**config.mk**
```make
export PLATFORM = ihp-sg13g2
export DESIGN_NAME = exec_unit_flat
export DESIGN_NICKNAME = d
export VERILOG_FILES = /design/src/rtl/cpu_pkg.sv /design/src/rtl/exec_unit_if.sv /design/src/rtl/mul8_iter.sv /design/src/rtl/exec_unit.sv /design/src/flat_wrapper.sv
export SDC_FILE = /design/constraint.sdc
export NUM_CORES = 1
export LEC_CHECK = 0
export ABC_AREA = 0
export BUFFER_PORTS_ARGS = -buffer_cell sg13g2_buf_2
export CORE_MARGIN = 30
export CORE_UTILIZATION = 65
export DETAILED_ROUTE_END_ITERATION = 7
export GPL_TIMING_DRIVEN = 0
export HOLD_SLACK_MARGIN = 0.06
export PLACE_DENSITY = 0.85
export RECOVER_POWER = 50
export SLEW_MARGIN = 10
export SYNTH_ARGS = -nofsm -noshare
export SYNTH_HDL_FRONTEND = slang
export SYNTH_SLANG_ARGS = --single-unit
```
**constraint.sdc**
```tcl
create_clock -name clk -period 4.1 [get_ports clk]
set_clock_uncertainty 0.1 [all_clocks]
set_input_delay 0.615 -clock clk [delete_from_list [all_inputs] [get_ports clk]]
set_output_delay 0.615 -clock clk [all_outputs]
set_load 0.01 [all_outputs]
```
**src/rtl/cpu_pkg.sv**
```systemverilog
// Shared CPU definitions: datapath widths, opcode encodings, execute-stage states
// and the opcode write-enable classification used by the execute stage.
package cpu_pkg;

  localparam int DW      = 8;
  localparam int SHAMT_W = 3;

  typedef enum logic [3:0] {
    OP_ADD  = 4'd0,
    OP_ADC  = 4'd1,
    OP_SUB  = 4'd2,
    OP_AND  = 4'd3,
    OP_OR   = 4'd4,
    OP_XOR  = 4'd5,
    OP_PASS = 4'd6,
    OP_CMP  = 4'd7,
    OP_SHL  = 4'd8,
    OP_SHR  = 4'd9,
    OP_MUL  = 4'd10
  } op_t;

  typedef enum logic [1:0] {
    IDLE = 2'd0,
    RUN  = 2'd1,
    DONE = 2'd2
  } state_t;

  function automatic logic op_writes_reg(op_t op);
    case (op)
      OP_ADD, OP_ADC, OP_SUB, OP_AND, OP_OR, OP_XOR,
      OP_PASS, OP_SHL, OP_SHR, OP_MUL: return 1'b1;
      default:                         return 1'b0;
    endcase
  endfunction

  function automatic logic op_writes_carry(op_t op);
    case (op)
      OP_ADD, OP_ADC, OP_SUB, OP_SHL, OP_SHR, OP_MUL, OP_CMP: return 1'b1;
      default:                                               return 1'b0;
    endcase
  endfunction

endpackage

```
**src/rtl/exec_unit_if.sv**
```systemverilog
// Controller/reg_file <-> execute-stage bundle: request, operands, handshake and
// write-back signals. The controller side is the master.
interface exec_unit_if;
  import cpu_pkg::*;

  logic          start;
  op_t           op;
  logic [DW-1:0] rs_val;
  logic [DW-1:0] rt_val;
  logic          cin;
  logic          busy;
  logic          done;
  logic [DW-1:0] write_data;
  logic          cout_data;
  logic          write_enable;
  logic          cout_write_enable;

  modport master (
    output start, op, rs_val, rt_val, cin,
    input  busy, done, write_data, cout_data, write_enable, cout_write_enable
  );

  modport slave (
    input  start, op, rs_val, rt_val, cin,
    output busy, done, write_data, cout_data, write_enable, cout_write_enable
  );

endinterface

```
**src/rtl/mul8_iter.sv**
```systemverilog
// Iterative shift-add multiplier: load captures the operands, each step adds the
// shifted multiplicand when the current multiplier LSB is set.
module mul8_iter
  import cpu_pkg::*;
(
  input  logic            clk,
  input  logic            load,
  input  logic            step,
  input  logic [DW-1:0]   a,
  input  logic [DW-1:0]   b,
  output logic [2*DW-1:0] product_nxt
);

  logic [2*DW-1:0] mcand_q, mcand_d;
  logic [2*DW-1:0] prod_q, prod_d;
  logic [DW-1:0]   mplier_q, mplier_d;

  always_comb begin
    mcand_d  = mcand_q;
    mplier_d = mplier_q;
    prod_d   = prod_q;
    if (load) begin
      mcand_d  = {{DW{1'b0}}, a};
      mplier_d = b;
      prod_d   = '0;
    end else if (step) begin
      if (mplier_q[0]) prod_d = prod_q + mcand_q;
      mcand_d  = mcand_q << 1;
      mplier_d = mplier_q >> 1;
    end
    // Exposing the post-step value lets the caller capture the product on the last step.
    product_nxt = prod_d;
  end

  always_ff @(posedge clk) begin
    mcand_q  <= mcand_d;
    mplier_q <= mplier_d;
    prod_q   <= prod_d;
  end

endmodule

```
**src/rtl/exec_unit.sv**
```systemverilog
// Execute stage: single-cycle ALU ops, iterative one-bit-per-cycle shifts and a
// shift-add multiply, with a start/busy/done handshake and reg_file write-back.
module exec_unit
  import cpu_pkg::*;
(
  input  logic       clk,
  input  logic       reset_n,
  exec_unit_if.slave bus
);

  localparam int CNT_W = $clog2(DW + 1);

  state_t           state_q, state_d;
  op_t              op_q, op_d;
  logic [DW-1:0]    acc_q, acc_d;
  logic [CNT_W-1:0] cnt_q, cnt_d;
  logic             sh_cout_q, sh_cout_d;
  logic [DW-1:0]    wd_q, wd_d;
  logic             co_q, co_d;

  logic             mul_load, mul_step;
  logic [2*DW-1:0]  mul_prod;
  logic [SHAMT_W-1:0] shamt_in;
  logic             start_multi;
  logic [DW:0]      alu_res;

  // {cout, result} for every op that completes in the accept cycle.
  function automatic logic [DW:0] alu_single(op_t op, logic [DW-1:0] a, logic [DW-1:0] b,
                                             logic c);
    logic [DW:0] r;
    case (op)
      OP_ADD:         r = {1'b0, a} + {1'b0, b};
      OP_ADC:         r = {1'b0, a} + {1'b0, b} + {{DW{1'b0}}, c};
      OP_SUB, OP_CMP: r = {(a < b), a - b};
      OP_AND:         r = {c, a & b};
      OP_OR:          r = {c, a | b};
      OP_XOR:         r = {c, a ^ b};
      OP_PASS:        r = {c, b};
      OP_SHL, OP_SHR: r = {1'b0, a};
      default:        r = '0;
    endcase
    return r;
  endfunction

  assign shamt_in    = bus.rt_val[SHAMT_W-1:0];
  assign start_multi = (bus.op == OP_MUL) ||
                       (((bus.op == OP_SHL) || (bus.op == OP_SHR)) && (shamt_in != '0));
  assign alu_res     = alu_single(bus.op, bus.rs_val, bus.rt_val, bus.cin);

  mul8_iter u_mul (
    .clk         (clk),
    .load        (mul_load),
    .step        (mul_step),
    .a           (bus.rs_val),
    .b           (bus.rt_val),
    .product_nxt (mul_prod)
  );

  always_comb begin
    state_d = state_q;
    case (state_q)
      IDLE:    if (bus.start) state_d = start_multi ? RUN : DONE;
      RUN:     if (cnt_q == CNT_W'(1)) state_d = DONE;
      DONE:    state_d = IDLE;
      default: state_d = IDLE;
    endcase
  end

  always_comb begin
    op_d      = op_q;
    acc_d     = acc_q;
    cnt_d     = cnt_q;
    sh_cout_d = sh_cout_q;
    wd_d      = wd_q;
    co_d      = co_q;
    mul_load  = 1'b0;
    mul_step  = 1'b0;
    case (state_q)
      IDLE: begin
        if (bus.start) begin
          op_d      = bus.op;
          acc_d     = bus.rs_val;
          sh_cout_d = 1'b0;
          cnt_d     = (bus.op == OP_MUL) ? CNT_W'(DW) : CNT_W'(shamt_in);
          mul_load  = (bus.op == OP_MUL);
          if (!start_multi) {co_d, wd_d} = alu_res;
        end
      end
      RUN: begin
        cnt_d = cnt_q - 1'b1;
        case (op_q)
          OP_SHL: begin
            acc_d     = acc_q << 1;
            sh_cout_d = acc_q[DW-1];
          end
          OP_SHR: begin
            acc_d     = acc_q >> 1;
            sh_cout_d = acc_q[0];
          end
          OP_MUL:  mul_step = 1'b1;
          default: ;
        endcase
        // Results are committed on the final RUN cycle so they appear together with done.
        if (cnt_q == CNT_W'(1)) begin
          if (op_q == OP_MUL) begin
            wd_d = mul_prod[DW-1:0];
            co_d = |mul_prod[2*DW-1:DW];
          end else begin
            wd_d = acc_d;
            co_d = sh_cout_d;
          end
        end
      end
      default: ;
    endcase
  end

  always_comb begin
    bus.busy              = (state_q != IDLE);
    bus.done              = (state_q == DONE);
    bus.write_data        = wd_q;
    bus.cout_data         = co_q;
    bus.write_enable      = (state_q == DONE) && op_writes_reg(op_q);
    bus.cout_write_enable = (state_q == DONE) && op_writes_carry(op_q);
  end

  always_ff @(posedge clk) begin
    if (!reset_n) begin
      state_q <= IDLE;
      op_q    <= OP_ADD;
      cnt_q   <= '0;
      wd_q    <= '0;
      co_q    <= 1'b0;
    end else begin
      state_q <= state_d;
      op_q    <= op_d;
      cnt_q   <= cnt_d;
      wd_q    <= wd_d;
      co_q    <= co_d;
    end
  end

  always_ff @(posedge clk) begin
    acc_q     <= acc_d;
    sh_cout_q <= sh_cout_d;
  end

endmodule

```
**src/flat_wrapper.sv**
```systemverilog
// flat-port wrapper written by rule: the top's interface ports become plain ports
module exec_unit_flat import cpu_pkg::*;
  (clk, reset_n, bus_start, bus_op, bus_rs_val, bus_rt_val, bus_cin, bus_busy, bus_done, bus_write_data, bus_cout_data, bus_write_enable, bus_cout_write_enable);
  exec_unit_if bus_i ();
  input  logic clk;
  input  logic reset_n;
  input wire logic [$bits(bus_i.start)-1:0] bus_start;
  input wire logic [$bits(bus_i.op)-1:0] bus_op;
  input wire logic [$bits(bus_i.rs_val)-1:0] bus_rs_val;
  input wire logic [$bits(bus_i.rt_val)-1:0] bus_rt_val;
  input wire logic [$bits(bus_i.cin)-1:0] bus_cin;
  output wire logic [$bits(bus_i.busy)-1:0] bus_busy;
  output wire logic [$bits(bus_i.done)-1:0] bus_done;
  output wire logic [$bits(bus_i.write_data)-1:0] bus_write_data;
  output wire logic [$bits(bus_i.cout_data)-1:0] bus_cout_data;
  output wire logic [$bits(bus_i.write_enable)-1:0] bus_write_enable;
  output wire logic [$bits(bus_i.cout_write_enable)-1:0] bus_cout_write_enable;
  assign bus_i.start = bus_start;
  assign bus_i.op = bus_op;
  assign bus_i.rs_val = bus_rs_val;
  assign bus_i.rt_val = bus_rt_val;
  assign bus_i.cin = bus_cin;
  assign bus_busy = bus_i.busy;
  assign bus_done = bus_i.done;
  assign bus_write_data = bus_i.write_data;
  assign bus_cout_data = bus_i.cout_data;
  assign bus_write_enable = bus_i.write_enable;
  assign bus_cout_write_enable = bus_i.cout_write_enable;
  exec_unit u_core (.clk(clk), .reset_n(reset_n), .bus(bus_i));
endmodule
```
Word-level counts from Yosys, hierarchy flattened
Memories as Yosys holds them, arrays and structs flattened. A register that Yosys moved wholly into a read port is not among the register bits.
Cells that the tools add are included.

storage, ports and cells
  logic and storage cells = 101
  bits in registers = 68
  bits of input ports = 24
  output and inout bits = 13
  memories = 1
  ROM bits = 16

memories
  memory           depth  bits a word  rd ports  clocked after memory_dff  wr ports  line           source
  (no name shown)  16     1            1         1                         0         cpu_pkg.sv:29  case (op)

cells by class
  multiplexer cells = 38
  magnitude comparators = 1
  reductions and logical operators = 20
  add/sub/neg operators = 5
  equal/unequal tests = 22
  bitwise gates (word level) = 3

operators by type and width
  cell                number
  $mux 8              9
  $pmux 9 s8          1
  $mux 16             3
  $pmux 8 s2          3
  $eq 4x4->1 const B  6
  $eq 4x3->1 const B  5
  $add 16x16->16      1
  $mux 4              4
  $eq 4x1->1 const B  3
  $eq 4x2->1 const B  3
  $mux 1              10
  $add 8x8->9         1
  $add 9x1->9         1
  $and 8x8->8         1
  $logic_not 4->1     2
  $lt 8x8->1          1
  $or 8x8->8          1
  $pmux 4 s2          1
  $reduce_or 8->1     1
  $sub 8x8->8         1
  $xor 8x8->8         1
  $reduce_or 7->1     1
  $mux 2              3
  $pmux 1 s2          3
  other kinds (14)    23

Logic depth before layout (Yosys ltp)
Gate-level depths: netlist (run 1).

  depth in word-level cells = 9
  gate-level depth with buffers = 16
  mapped depth without buffers = 12

Modules after synthesis
Synthesis (run 1) repeated with hierarchy kept, for this count alone.

unflattened totals
  cell total of the unflattened synthesis = 819
  area, all modules = 10822.1 um2

modules (own cells, without submodules)
  module     area each (um2)  seq. area each (um2)  times used  cells each
  exec_unit  6284.6           1420.7                1           508
  mul8_iter  4537.5           1959.6                1           311

Worst setup path before layout (run 1)
OpenSTA, ideal clock, no wires.

  path kind = input-to-reg
  start point = input bus_rs_val[0]
  end point = register u_core.wd_q[5] (netlist: u_core.bus.write_data[5])
  data required time = 3.883 ns
  setup time = 0.117 ns
  arrival time = 2.147 ns
  cell stages on the path = 14
  setup slack = 1.736 ns
  path buffers = 2
  path through = buf_2 -> xnor2_1 -> nor3_1 -> and3_1 -> buf_1 -> o21ai_1 -> a21oi_1 -> a21o_1 -> o21ai_1 -> xnor2_1 -> a221oi_1 -> a21oi_1 -> mux2_1 -> and2_1

between the ends
  cells in the longest elaborated chain, start to end = 6
  elaborated cells on any way between the ends = 7
  those cells by class = add/sub (3); mux (4)

ends and longest elaborated chain
  element               line                              source
  from (decl)           flat_wrapper.sv:9                 input wire logic [$bits(bus_i.rs_val)-1:0] bus_rs_val;
  $add 8x8->9           exec_unit.sv:32, exec_unit.sv:33
  $add 9x1->9           exec_unit.sv:33                   OP_ADC: r = {1'b0, a} + {1'b0, b} + {{DW{1'b0}}, c};
  $pmux 9 s8 (*)        exec_unit.sv:31                   case (op)
  $mux 8 (*)            exec_unit.sv:86                   if (!start_multi) {co_d, wd_d} = alu_res;
  $mux 8 (*)            exec_unit.sv:80                   if (bus.start) begin
  $pmux 8 s2 (*)        exec_unit.sv:78                   case (state_q)
  to (signal assigned)  exec_unit.sv:138                  wd_q <= wd_d;
  to (decl)             exec_unit.sv:18                   logic [DW-1:0] wd_q, wd_d;

Mark *: on every way between the ends. The rest lies on a longest branch, timed or not. The select of a mux whose other input is x is not followed.
A chain may end at the register's enable or synchronous reset.

Final worst setup path (run 1)
  start point = register u_core.state_q[0]
  end point = register u_core.wd_q[5] (netlist: u_core.bus.write_data[5])

between the ends
  cells in the longest elaborated chain, start to end = 7
  elaborated cells on any way between the ends = 14
  those cells by class = eq/ne (4); mux (7); reduce/logical (3)

ends and longest elaborated chain
  element                 line              source
  from (decl)             exec_unit.sv:13   state_t state_q, state_d;
  from (signal assigned)  exec_unit.sv:135  state_q <= state_d;
  $eq 2x1->1              exec_unit.sv:78
  $mux 1                  exec_unit.sv:78
  $mux 16                 mul8_iter.sv:26   end else if (step) begin
  $mux 16 (*)             mul8_iter.sv:22   if (load) begin
  via u_core.mul_prod[5]  exec_unit.sv:22   logic [2*DW-1:0] mul_prod;
  $mux 8 (*)              exec_unit.sv:105  if (op_q == OP_MUL) begin
  $mux 8 (*)              exec_unit.sv:104  if (cnt_q == CNT_W'(1)) begin
  $pmux 8 s2 (*)          exec_unit.sv:78

Mark *: on every way through the listed nets, which the timed path passes. The rest lies on a longest branch. The select of a mux whose other input is x is not followed.

==> results of run 1 <==
flip-flops by register name (all words and copies together), names as in the netlist, named ones only:
| signal | count |
|---|---|
| u_core.sh_cout_q | 1 |
| u_core.acc_q | 8 |
| u_core.u_mul.mplier_q | 8 |
| u_core.bus.cout_data | 1 |
| u_core.op_q | 4 |
| u_core.bus.write_data | 8 |
| u_core.u_mul.mcand_q | 16 |
| u_core.state_q | 2 |
| u_core.cnt_q | 4 |
| u_core.u_mul.prod_q | 16 |
Yosys cell counts:
master | n | area share, %
o21ai_1 | 100 | 8.2
nand2_1 | 95 | 6.2
a21oi_1 | 90 | 7.3
buf_1 | 73 | 4.8
dfrbpq_1 | 69 | 30
nor2_1 | 69 | 4.5
inv_1 | 42 | 2.1
nand3_1 | 40 | 3.3
nor3_1 | 31 | 2.5
xnor2_1 | 31 | 4.0
nand2b_1 | 30 | 2.4
and2_1 | 27 | 2.2
a221oi_1 | 22 | 2.9
nor2b_1 | 21 | 1.7
mux2_1 | 16 | 2.6
nand4_1 | 16 | 1.6
a22oi_1 | 15 | 1.5
buf_2 | 13 | 1.1
or2_1 | 13 | 1.1
a21o_1 | 11 | 1.3
or3_1 | 11 | 1.3
xor2_1 | 11 | 1.4
nand3b_1 | 9 | 1.0
nor4_1 | 9 | 0.88
and3_1 | 8 | 0.91
a21oi_2 | 3 | 0.39
and4_1 | 3 | 0.39
buf_8 | 3 | 0.64
nor2_2 | 2 | 0.20
nor4_2 | 2 | 0.39
or4_1 | 2 | 0.26
buf_16 | 1 | 0.41
buf_4 | 1 | 0.13
inv_4 | 1 | 0.098
nand2_2 | 1 | 0.098
tiehi | 1 | 0.065
layout make-up:
cell class                      instances  area (um^2)
Tie cell                               69          501
Sequential cell                        69         3380
Clock inverter                         11         59.9
Inverter                               43          240
Multi-Input combinational cell        688         6710
Clock buffer                           17          392
Buffer                                 91          769
Timing Repair Buffer                   77          579
Fill cell                             872         4150
per-layer routing:
| metal | GRT usage [%] | up-vias | share of wire (%) |
|---|---|---|---|
| Metal5 | 0 | - | 0.36 |
| Metal4 | 0.440 | 17 | 10 |
| Metal3 | 14.3 | 420 | 41 |
| Metal2 | 25.9 | 3050 | 49 |
| Metal1 | - | 3388 | - |
cells by family (layout without fill, tap and decap cells):
logic type	after synthesis	count (layout)
flops	69	69
buf+inv	134	239
simple gates	389	389
other cells	1	69
compound gates	241	241
mux	16	16
xor+xnor	42	42
worst paths after layout:
path         slack (ps)                                  start                                     to
max                1260         u_core.state_q[0]$_SDFFE_PN0P_  u_core.bus.write_data[5]$_SDFFE_PN0P_
min                 200  u_core.bus.write_data[0]$_SDFFE_PN0P_  u_core.bus.write_data[0]$_SDFFE_PN0P_
max reg2reg        1260         u_core.state_q[0]$_SDFFE_PN0P_  u_core.bus.write_data[5]$_SDFFE_PN0P_
min reg2reg         200  u_core.bus.write_data[0]$_SDFFE_PN0P_  u_core.bus.write_data[0]$_SDFFE_PN0P_
power groups by stage:
stage | logic (mW) | clock network, mW | registers [mW]
detailed placement | 0.646 | 0 | 1.12
CTS | 0.653 | 0.513 | 1.11
global route | 0.726 | 0.543 | 1.12
floorplan | 0.496 | 0 | 1.11
global placement | 0.613 | 0 | 1.12
finish | 0.660 | 0.506 | 1.11
worst min-delay path: cells and delay by family (launching register included):
family,cells,cell delay [ps]
compound gates,1,70
simple gates,1,30
flops,1,180
==> summary.txt, run 1 <==
Synth
  • Yosys cell types: 36
  • Post-synthesis mux area share: 2.61%
  • Simple-gate share of the synthesized area: 30.9%
  • Mapped Area: 11,100 um^2
  • Compound-Gate Fraction of Synth Area: 21.5%
  • Post-synthesis xor/xnor area fraction: 5.48%
  • Synth warn: 1
  • Synthesis-stage register bit count: 69
  • Post-Syn Instances: 892
  • Largest family of logic cells by synthesized area: simple AND/OR/NAND/NOR gates
  • Syn_area_per_cell: 12.5 um^2
  • Seq/Total Area, Yosys: 30.4%

Hold path
  • Hold Path Depth: 2
  • Hold Crit Class: reg2reg

CTS
  • CTS Root Cell: buf_4
  • Clock latency on the worst-skew pair: 340 ps
  • Post CTS Setup Buffer Count: 0
  • CTS tree: done
  • CTS Buffer Depth: 2
  • Clock sink total: 69
  • PostCTS Resize Cnt: 0
  • Clock-pin slew on the worst setup and hold paths: 40 ps
  • CTS H-tree lvls: 4
  • CTS Hold Bufs: 0
  • Inserted Clock Buffers: 17

Setup path
  • Cells along the critical path: buf_1 > nand2b_1 > buf_1 > nor4_1 > buf_1 > buf_1 > and2_1 > buf_1 > buf_1 > buf_1 > nand3_1 > xor2_1 > nor2_1 > mux2_1 > nor2_1 > a21oi_1 > mux2_1 > and2_1
  • CP Data Arrival Time: 2960 ps
  • Family with the most delay on the worst path: buffers and inverters
  • Worst path slowest cell: buf_1
  • Crit path depth: 18
  • Worst R2R Path Depth: 18
  • Max incr delay on CP: 220 ps
  • Critical Path RT: 4220 ps
  • Critical path startpoint category: flop
  • Setup CP Type: reg2reg
  • Crit path max fanout: 8
  • Crit path buffers/inverters: 7
  • Worst Setup End Kind: flop
  • Worst path most repeated cell: buf_1

STA
  • Max-fanout violation count: 1
  • Max-slew violations: 0
  • Final setup margin: 1260 ps
  • Tmin final: 2840 ps
  • RSZ-0062 raised after global routing: false
  • Slew margin rel.: 76.3%
  • Fmax: 352 MHz
  • Tcrit/Tclk final: 69.2%
  • Slew at the pin closest to its max-slew limit: 594 ps
  • Setup_tns: 0 ps
  • Fin Hold WS: 203 ps
  • Fin. Hold Viols: 0
  • Final setup violating endpoints: 0

Drt
  • Avg WL per Cell: 24.8 um
  • Drt first pass iters: 5
  • WL Metal2: 12.8 mm
  • Post-DR vias/cell: 6.46
  • Metal3 wire length: 10.8 mm
  • WL Metal4: 2.63 mm
  • First DRT Iteration DRCs: 533
  • Antenna viol nets, final: 0
  • DRT Wirelength: 26.4 mm
  • Via Count: 6,875
  • DRC: 0

Power and ir drop
  • Sw power: 0.637 mW
  • Leak Pwr: 310 nW
  • Flop pwr share: 48.8%
  • Combinational Power Share: 29.0%
  • Clk network pwr share: 22.2%
  • Sw frac: 28.0%
  • Power per Cell Area: 180 nW/um^2
  • Int Power: 1.64 mW
  • Largest vdd supply drop: 0.00390 V
  • Total power: 2.28 mW

Floorplanning
  • Die Ht: 191 um
  • Core area: 16,800 um^2
  • Width of the die: 191 um
  • Initial core utilization: 66.3%
  • Die area: 36,400 um^2
  • IO Count: 37
  • Tap cells: 0
  • Num rows: 34

Placed design
  • Post-DP Area: 12,200 um^2
  • HPWL Detailed: 20.9 mm
  • Number of I/O port buffers: 23
  • Final Wtd Congestion: 0.500
  • Placed insts: 1,037
  • Setup WS pre-CTS: 1010 ps

Layout
  • Final-stage net count: 1,080
  • Most frequent cells in the layout: 144 x buf_1, 100 x o21ai_1, 95 x nand2_1, 91 x a21oi_1, 70 x nor2_1
  • Layout cell share with drive strength beyond 1: 4.41%
  • Synth-to-Final Area Change: 13.4%
  • ANT cells: 0
  • Layout Cells excl Fill: 1,065
  • Post-layout util: 75.2%
  • Most common cell after layout, fill and taps aside: buf_1
  • Fin area: 12,600 um^2

Run
  • Max_cap viols: 0

Run status
  • Status: complete, but fails checks
  • Failing checks: max-fanout violations

GRT
  • Total gr overflow: 0
  • First-pass GRT wire length: 41.5 mm
  • Vias in the first global route: 6,353
  • Initial antenna violation count: 0
  • Pin count of the biggest net entering global routing: 17
  • GRT Util Overall: 9.82%
No activity file was read; power rests on OpenSTA's default activity.
==> run 2, diff against run 1 <==
--- a/config.mk
+++ b/config.mk
@@ -8,11 +8,11 @@
 export ABC_AREA = 0
 export BUFFER_PORTS_ARGS = -buffer_cell sg13g2_buf_2
 export CORE_MARGIN = 30
-export CORE_UTILIZATION = 65
+export CORE_UTILIZATION = 57
 export DETAILED_ROUTE_END_ITERATION = 7
 export GPL_TIMING_DRIVEN = 0
 export HOLD_SLACK_MARGIN = 0.06
-export PLACE_DENSITY = 0.85
+export PLACE_DENSITY = 0.79
 export RECOVER_POWER = 50
 export SLEW_MARGIN = 10
 export SYNTH_ARGS = -nofsm -noshare
==> constraint.sdc (replaced) <==
create_clock -name clk -period 2.4 [get_ports clk]
set_clock_uncertainty 0.1 [all_clocks]
set_input_delay 0.36 -clock clk [delete_from_list [all_inputs] [get_ports clk]]
set_output_delay 0.36 -clock clk [all_outputs]
set_load 0.01 [all_outputs]
==> run 2 against run 1 <==
  * The run still ends with max-fanout violations unresolved
  * Power rose by 97%
  * Maximum frequency is 22% higher
  * Critical endpoint is now u_core.bus.cout_data$_SDFFE_PN0P_
  * Cell area up 4.6%
  * Largest cell class unchanged
  * Register-to-register slack got worse by 1200 ps
  * Critical path depth shrank 3
==> summary.txt, run 2 (same netlist as run 1, synthesis figures left out) <==
Run status
  • Status: complete, but fails checks
  • Failing checks: max-fanout violations

CTS
  • Clock sink total: 69
  • CTS Root Cell: buf_8
  • CTS tree: done
  • Clock latency on the worst-skew pair: 300 ps
  • CTS H-tree lvls: 4
  • Inserted Clock Buffers: 17
  • CTS Hold Bufs: 0
  • CTS Buffer Depth: 2
  • Clock-pin slew on the worst setup and hold paths: 30 ps

Layout
  • Top flop regs: u_core.u_mul.mcand_q: 16 flops, u_core.u_mul.prod_q: 16 flops
  • Post-layout util: 69.7%
  • Register area: 3390 um^2
  • Multi-input gate area: 6790 um^2
  • Most frequent cells in the layout: 139 x buf_1, 100 x o21ai_1, 95 x nand2_1, 90 x a21oi_1
  • ANT cells: 0
  • Final-stage net count: 1,088
  • Layout cell share with drive strength beyond 1: 7.36%
  • Synth-to-Final Area Change: 18.6%
  • Fillcell total: 979
  • Fin area: 13,200 um^2
  • Layout Cells excl Fill: 1,073
  • Most common cell after layout, fill and taps aside: buf_1

STA
  • Fin. Hold Viols: 0
  • Fmax: 430 MHz
  • Max-slew violations: 0
  • Slew margin rel.: 84.4%
  • Max-fanout violation count: 1
  • Slew at the pin closest to its max-slew limit: 391 ps
  • RSZ-0062 raised after global routing: true
  • Tmin final: 2330 ps
  • Fin Hold WS: 133 ps
  • Final setup violating endpoints: 0
  • Tcrit/Tclk final: 97.0%

Floorplanning
  • IO Count: 37
  • Initial core utilization: 58.8%
  • Tap cells: 0
  • Num rows: 36
  • Width of the die: 200 um
  • Die Ht: 200 um
  • Die area: 39,900 um^2
  • Core area: 18,900 um^2

Setup path
  • Crit path max fanout: 8
  • Critical Path RT: 2460 ps
  • Critical path startpoint category: flop
  • CP Data Arrival Time: 2390 ps
  • Worst Setup End Kind: flop
  • Setup CP Type: reg2reg

Run
  • Max_cap viols: 0

Power and ir drop
  • Leak Pwr: 430 nW
  • Largest vdd supply drop: 0.00453 V
  • Power per Cell Area: 339 nW/um^2

GRT
  • First-pass GRT wire length: 41.4 mm
  • Initial antenna violation count: 0
  • Vias in the first global route: 6,286
  • Pin count of the biggest net entering global routing: 17
  • Total gr overflow: 0
  • GRT Util Overall: 9.05%

Drt
  • Via Count: 6,872
  • First DRT Iteration DRCs: 573
  • Drt first pass iters: 5
  • DRC: 0
  • Avg WL per Cell: 25.2 um
  • Post-DR vias/cell: 6.40
  • Antenna viol nets, final: 0
  • DRT Wirelength: 27.1 mm

Placed design
  • Final Wtd Congestion: 0.517
  • Number of I/O port buffers: 23
  • Post-DP Area: 12,200 um^2
  • Placed insts: 1,037
  • HPWL Detailed: 21.0 mm

Hold path
  • Hold Crit Class: in2reg
-- run 2: final cells by class --
cell class / count / share of cell area (%)
plain buffers: 83 / 5.30
multi-input cells: 688 / 51.4
tie cells: 69 / 3.79
inverters: 43 / 1.85
flip-flops and latches: 69 / 25.6
repair buffers: 93 / 5.85
clock inverters: 11 / 0.453
clock buffers: 17 / 5.67
-- run 2: path summary, 6_finish.rpt --
kind	from	endpoint	slack, ps	cells after the start
worst max-delay path	u_core.state_q[0]$_SDFFE_PN0P_	u_core.bus.cout_data$_SDFFE_PN0P_	70	15
worst min-delay path	reset_n	u_core.state_q[1]$_SDFFE_PN0P_	130	2
worst max register to register	u_core.state_q[0]$_SDFFE_PN0P_	u_core.bus.cout_data$_SDFFE_PN0P_	70	15
worst min register to register	u_core.bus.write_data[0]$_SDFFE_PN0P_	u_core.bus.write_data[0]$_SDFFE_PN0P_	210	2
-- run 2: repair_timing --
action | 4_1_cts | 5_1_grt
gates resized for setup | 8 | 31
pin swaps | 2 | 22
setup buffers | 2 | 14
setup endpoints to repair | 15 | 13
-- run 2: where the power goes --
part           internal [mW]  switching (mW)
Clock                   1.01           0.428
Sequential              1.82          0.0896
Combinational          0.467           0.663
Total                   3.30            1.18
-- run 2: metal layers --
metal / part of all wire (%) / wire [um] / track usage, % / vias to the layer above
Metal2: 50 / 13500 / 24.0 / 3098
Metal3: 41 / 11000 / 12.9 / 363
Metal1: - / - / - / 3406
Metal5: 0.15 / 40 / 0 / -
Metal4: 9.2 / 2490 / 0.602 / 5
-- run 2: stage by stage --
step,total power [mW],setup TNS (ps),setup slack [ps]
after global placement,2.96,-318,-158
after floorplan,2.74,0,291
after detailed placement,3.02,-6930,-428
after CTS,4.48,0,8.52
after global routing,4.68,-105,-105
final,4.48,0,72.2
-- run 2: worst max-delay path, stage by stage (launching register included) --
cell and delay (ps):
dfrbpq_1 180, buf_4 120, nand2b_1 90, nor4_2 150, buf_2 140, buf_8 90, and2_1 100, buf_8 90
nand3_1 80, a221oi_1 200, nor4_2 80, mux2_1 160, and4_1 140, nand4_1 180, nor4_2 170, a221oi_1 100
==> run 3, diff against run 2 <==
--- a/config.mk
+++ b/config.mk
@@ -6,13 +6,13 @@
 export NUM_CORES = 1
 export LEC_CHECK = 0
 export ABC_AREA = 0
-export BUFFER_PORTS_ARGS = -buffer_cell sg13g2_buf_2
 export CORE_MARGIN = 30
-export CORE_UTILIZATION = 57
+export CORE_UTILIZATION = 65
 export DETAILED_ROUTE_END_ITERATION = 7
+export DONT_BUFFER_PORTS = 1
 export GPL_TIMING_DRIVEN = 0
 export HOLD_SLACK_MARGIN = 0.06
-export PLACE_DENSITY = 0.79
+export PLACE_DENSITY = 0.83
 export RECOVER_POWER = 50
 export SLEW_MARGIN = 10
 export SYNTH_ARGS = -nofsm -noshare
==> constraint.sdc (replaced) <==
create_clock -name clk -period 2.38 [get_ports clk]
set_clock_uncertainty 0.1 [all_clocks]
set_input_delay 0.357 -clock clk [delete_from_list [all_inputs] [get_ports clk]]
set_output_delay 0.357 -clock clk [all_outputs]
set_load 0.01 [all_outputs]
==> run 3 against run 2 <==
  * The run still ends with max-fanout violations unresolved
  * Critical path depth is 1 higher
  * Register-to-register slack got worse by 30 ps
  * Routed wire length up 3.0%
  * Clock power decreased by 39%
  * Critical endpoint unchanged
  * Largest cell class unchanged
  * Largest power group unchanged
==> summary.txt, run 3 (same netlist as run 1, synthesis figures left out) <==
Run status
  • Status: complete, but fails checks
  • Failing checks: max-fanout violations

Setup path
  • Worst Setup End Kind: flop
  • Family with the most delay on the worst path: simple AND/OR/NAND/NOR gates
  • Critical Path RT: 2480 ps
  • Max incr delay on CP: 210 ps
  • Setup CP Type: reg2reg
  • Crit path max fanout: 8
  • Worst path slowest cell: a221oi_1
  • Cells along the critical path: buf_8 > buf_16 > a21oi_2 > o21ai_1 > a221oi_1 > or3_1 > buf_8 > nand3_1 > buf_4 > buf_2 > nand4_1 > nand4_1 > mux2_1 > nand4_1 > nor4_2 > a221oi_1
  • Crit path buffers/inverters: 5
  • Worst path most repeated cell: nand4_1
  • Critical path startpoint category: flop
  • CP Data Arrival Time: 2440 ps

Floorplanning
  • Die area: 36,400 um^2
  • Tap cells: 0
  • Width of the die: 191 um
  • Initial core utilization: 66.3%
  • Num rows: 34
  • Core area: 16,800 um^2
  • IO Count: 37
  • Die Ht: 191 um

Layout
  • Most common cell after layout, fill and taps aside: buf_1
  • ANT cells: 0
  • Layout Cells excl Fill: 1,057
  • Synth-to-Final Area Change: 15.2%
  • Most frequent cells in the layout: 128 x buf_1, 100 x o21ai_1, 93 x nand2_1, 90 x a21oi_1, 69 x tiehi
  • Fillcell total: 772
  • Multi-input gate area: 6790 um^2
  • Register area: 3380 um^2
  • Layout cell share with drive strength beyond 1: 6.43%
  • Final-stage net count: 1,072
  • Top flop regs: u_core.u_mul.mcand_q: 16 flops, u_core.u_mul.prod_q: 16 flops
  • Post-layout util: 76.4%

STA
  • Slew at the pin closest to its max-slew limit: 291 ps
  • Slew margin rel.: 88.4%
  • Fin. Hold Viols: 0
  • Final setup violating endpoints: 0
  • Max-fanout violation count: 1
  • RSZ-0062 raised after global routing: true
  • Max-slew violations: 0
  • Fmax: 428 MHz
  • Tmin final: 2340 ps
  • Tcrit/Tclk final: 98.2%

Power and ir drop
  • Largest vdd supply drop: 0.00442 V
  • Power per Cell Area: 311 nW/um^2
  • Total power: 3.99 mW
  • Leak Pwr: 322 nW

Drt
  • Drt first pass iters: 5
  • Avg WL per Cell: 26.4 um
  • DRC: 0
  • Post-DR vias/cell: 6.75
  • First DRT Iteration DRCs: 692
  • DRT Wirelength: 27.9 mm
  • Via Count: 7,138
  • Antenna viol nets, final: 0

CTS
  • Inserted Clock Buffers: 17
  • CTS H-tree lvls: 4
  • Clock-pin slew on the worst setup and hold paths: 40 ps
  • Clock sink total: 69
  • CTS Root Cell: buf_4
  • Clock latency on the worst-skew pair: 330 ps
  • CTS tree: done
  • CTS Buffer Depth: 2

Placed design
  • Placed insts: 1,014
  • Final Wtd Congestion: 0.555
  • HPWL Detailed: 21.7 mm
  • Number of I/O port buffers: 0

GRT
  • Initial antenna violation count: 0
  • Vias in the first global route: 6,337
  • First-pass GRT wire length: 42.4 mm
  • Total gr overflow: 0
  • GRT Util Overall: 10.0%
  • Pin count of the biggest net entering global routing: 17

Hold path
  • Hold Crit Class: in2reg

Run
  • Max_cap viols: 0
[run 3: changes by cell type in the layout (fill, tap and decap cells not counted), moves of 3 or more]
cell and delta:
dfrbpq_2 -3, buf_1 -11, nor3_2 -3, buf_16 -14, buf_2 -8, dfrbpq_1 +3, buf_8 +18, nor3_1 +3
[run 3: report_power, final]
| part | total, mW | internal, mW | switching (mW) |
|---|---|---|---|
| Clock | 0.875 | 0.520 | 0.355 |
| Sequential | 1.92 | 1.83 | 0.0907 |
| Combinational | 1.19 | 0.496 | 0.692 |
| Total | 3.99 | 2.85 | 1.14 |
[run 3: per-stage QoR]
stage	worst slack [ps]	TNS [ps]	hold WS [ps]	area [um^2]
finish	42.4	0	105	12800
global route	-104	-113	82.0	12800
CTS	-32.3	-32.3	88.4	12500
detailed placement	-380	-5900	203	12000
global placement	-95.8	-1280	196	11600
floorplan	274	0	179	11600
[run 3: area by class of cell]
class                   count  share of cell area (%)
multi-input cells         688                    53.0
flip-flops and latches     69                    26.4
plain buffers              88                    6.37
repair buffers             72                    4.98
tie cells                  69                    3.91
clock buffers              17                    3.06
inverters                  43                    1.88
clock inverters            11                   0.467
[run 3: routing by layer]
layer / up-vias / wire length, um / track usage [%]
Metal3: 505 / 10800 / 13.8
Metal1: 3370 / - / -
Metal4: 8 / 3250 / 1.04
Metal2: 3255 / 13800 / 26.9
Metal5: - / 23 / 0
[run 3: worst register-to-register path, delay by kind of cell, from the launching register on]
| family | cells | stage delay (ps) |
|---|---|---|
| AND/OR/NAND/NOR | 6 | 860 |
| buffers and inverters | 5 | 420 |
| AO/OA/AOI/OAI | 4 | 440 |
| multiplexers | 1 | 200 |
| flip-flops | 1 | 180 |
[run 3: what timing repair did]
action                                  4_1_cts  5_1_grt
resized for setup                             8       31
pin swaps                                     2       18
endpoints found under the hold margin         1        0
setup buffers                                 3       14
endpoints found under the setup margin       11       11
hold buffers                                  1        0
[run 3: path summary, 6_finish.rpt]
kind	cells after the start	endpoint	slack (ps)	from
worst max register to register	16	u_core.bus.cout_data$_SDFFE_PN0P_	40	u_core.u_mul.mcand_q[0]$_SDFFCE_PN0P_
worst min register to register	2	u_core.u_mul.mplier_q[7]$_SDFFCE_PN0P_	210	u_core.u_mul.mplier_q[7]$_SDFFCE_PN0P_
worst min-delay path	2	u_core.cnt_q[0]$_SDFFE_PN0P_	100	bus_start
worst max-delay path	16	u_core.bus.cout_data$_SDFFE_PN0P_	40	u_core.u_mul.mcand_q[0]$_SDFFCE_PN0P_
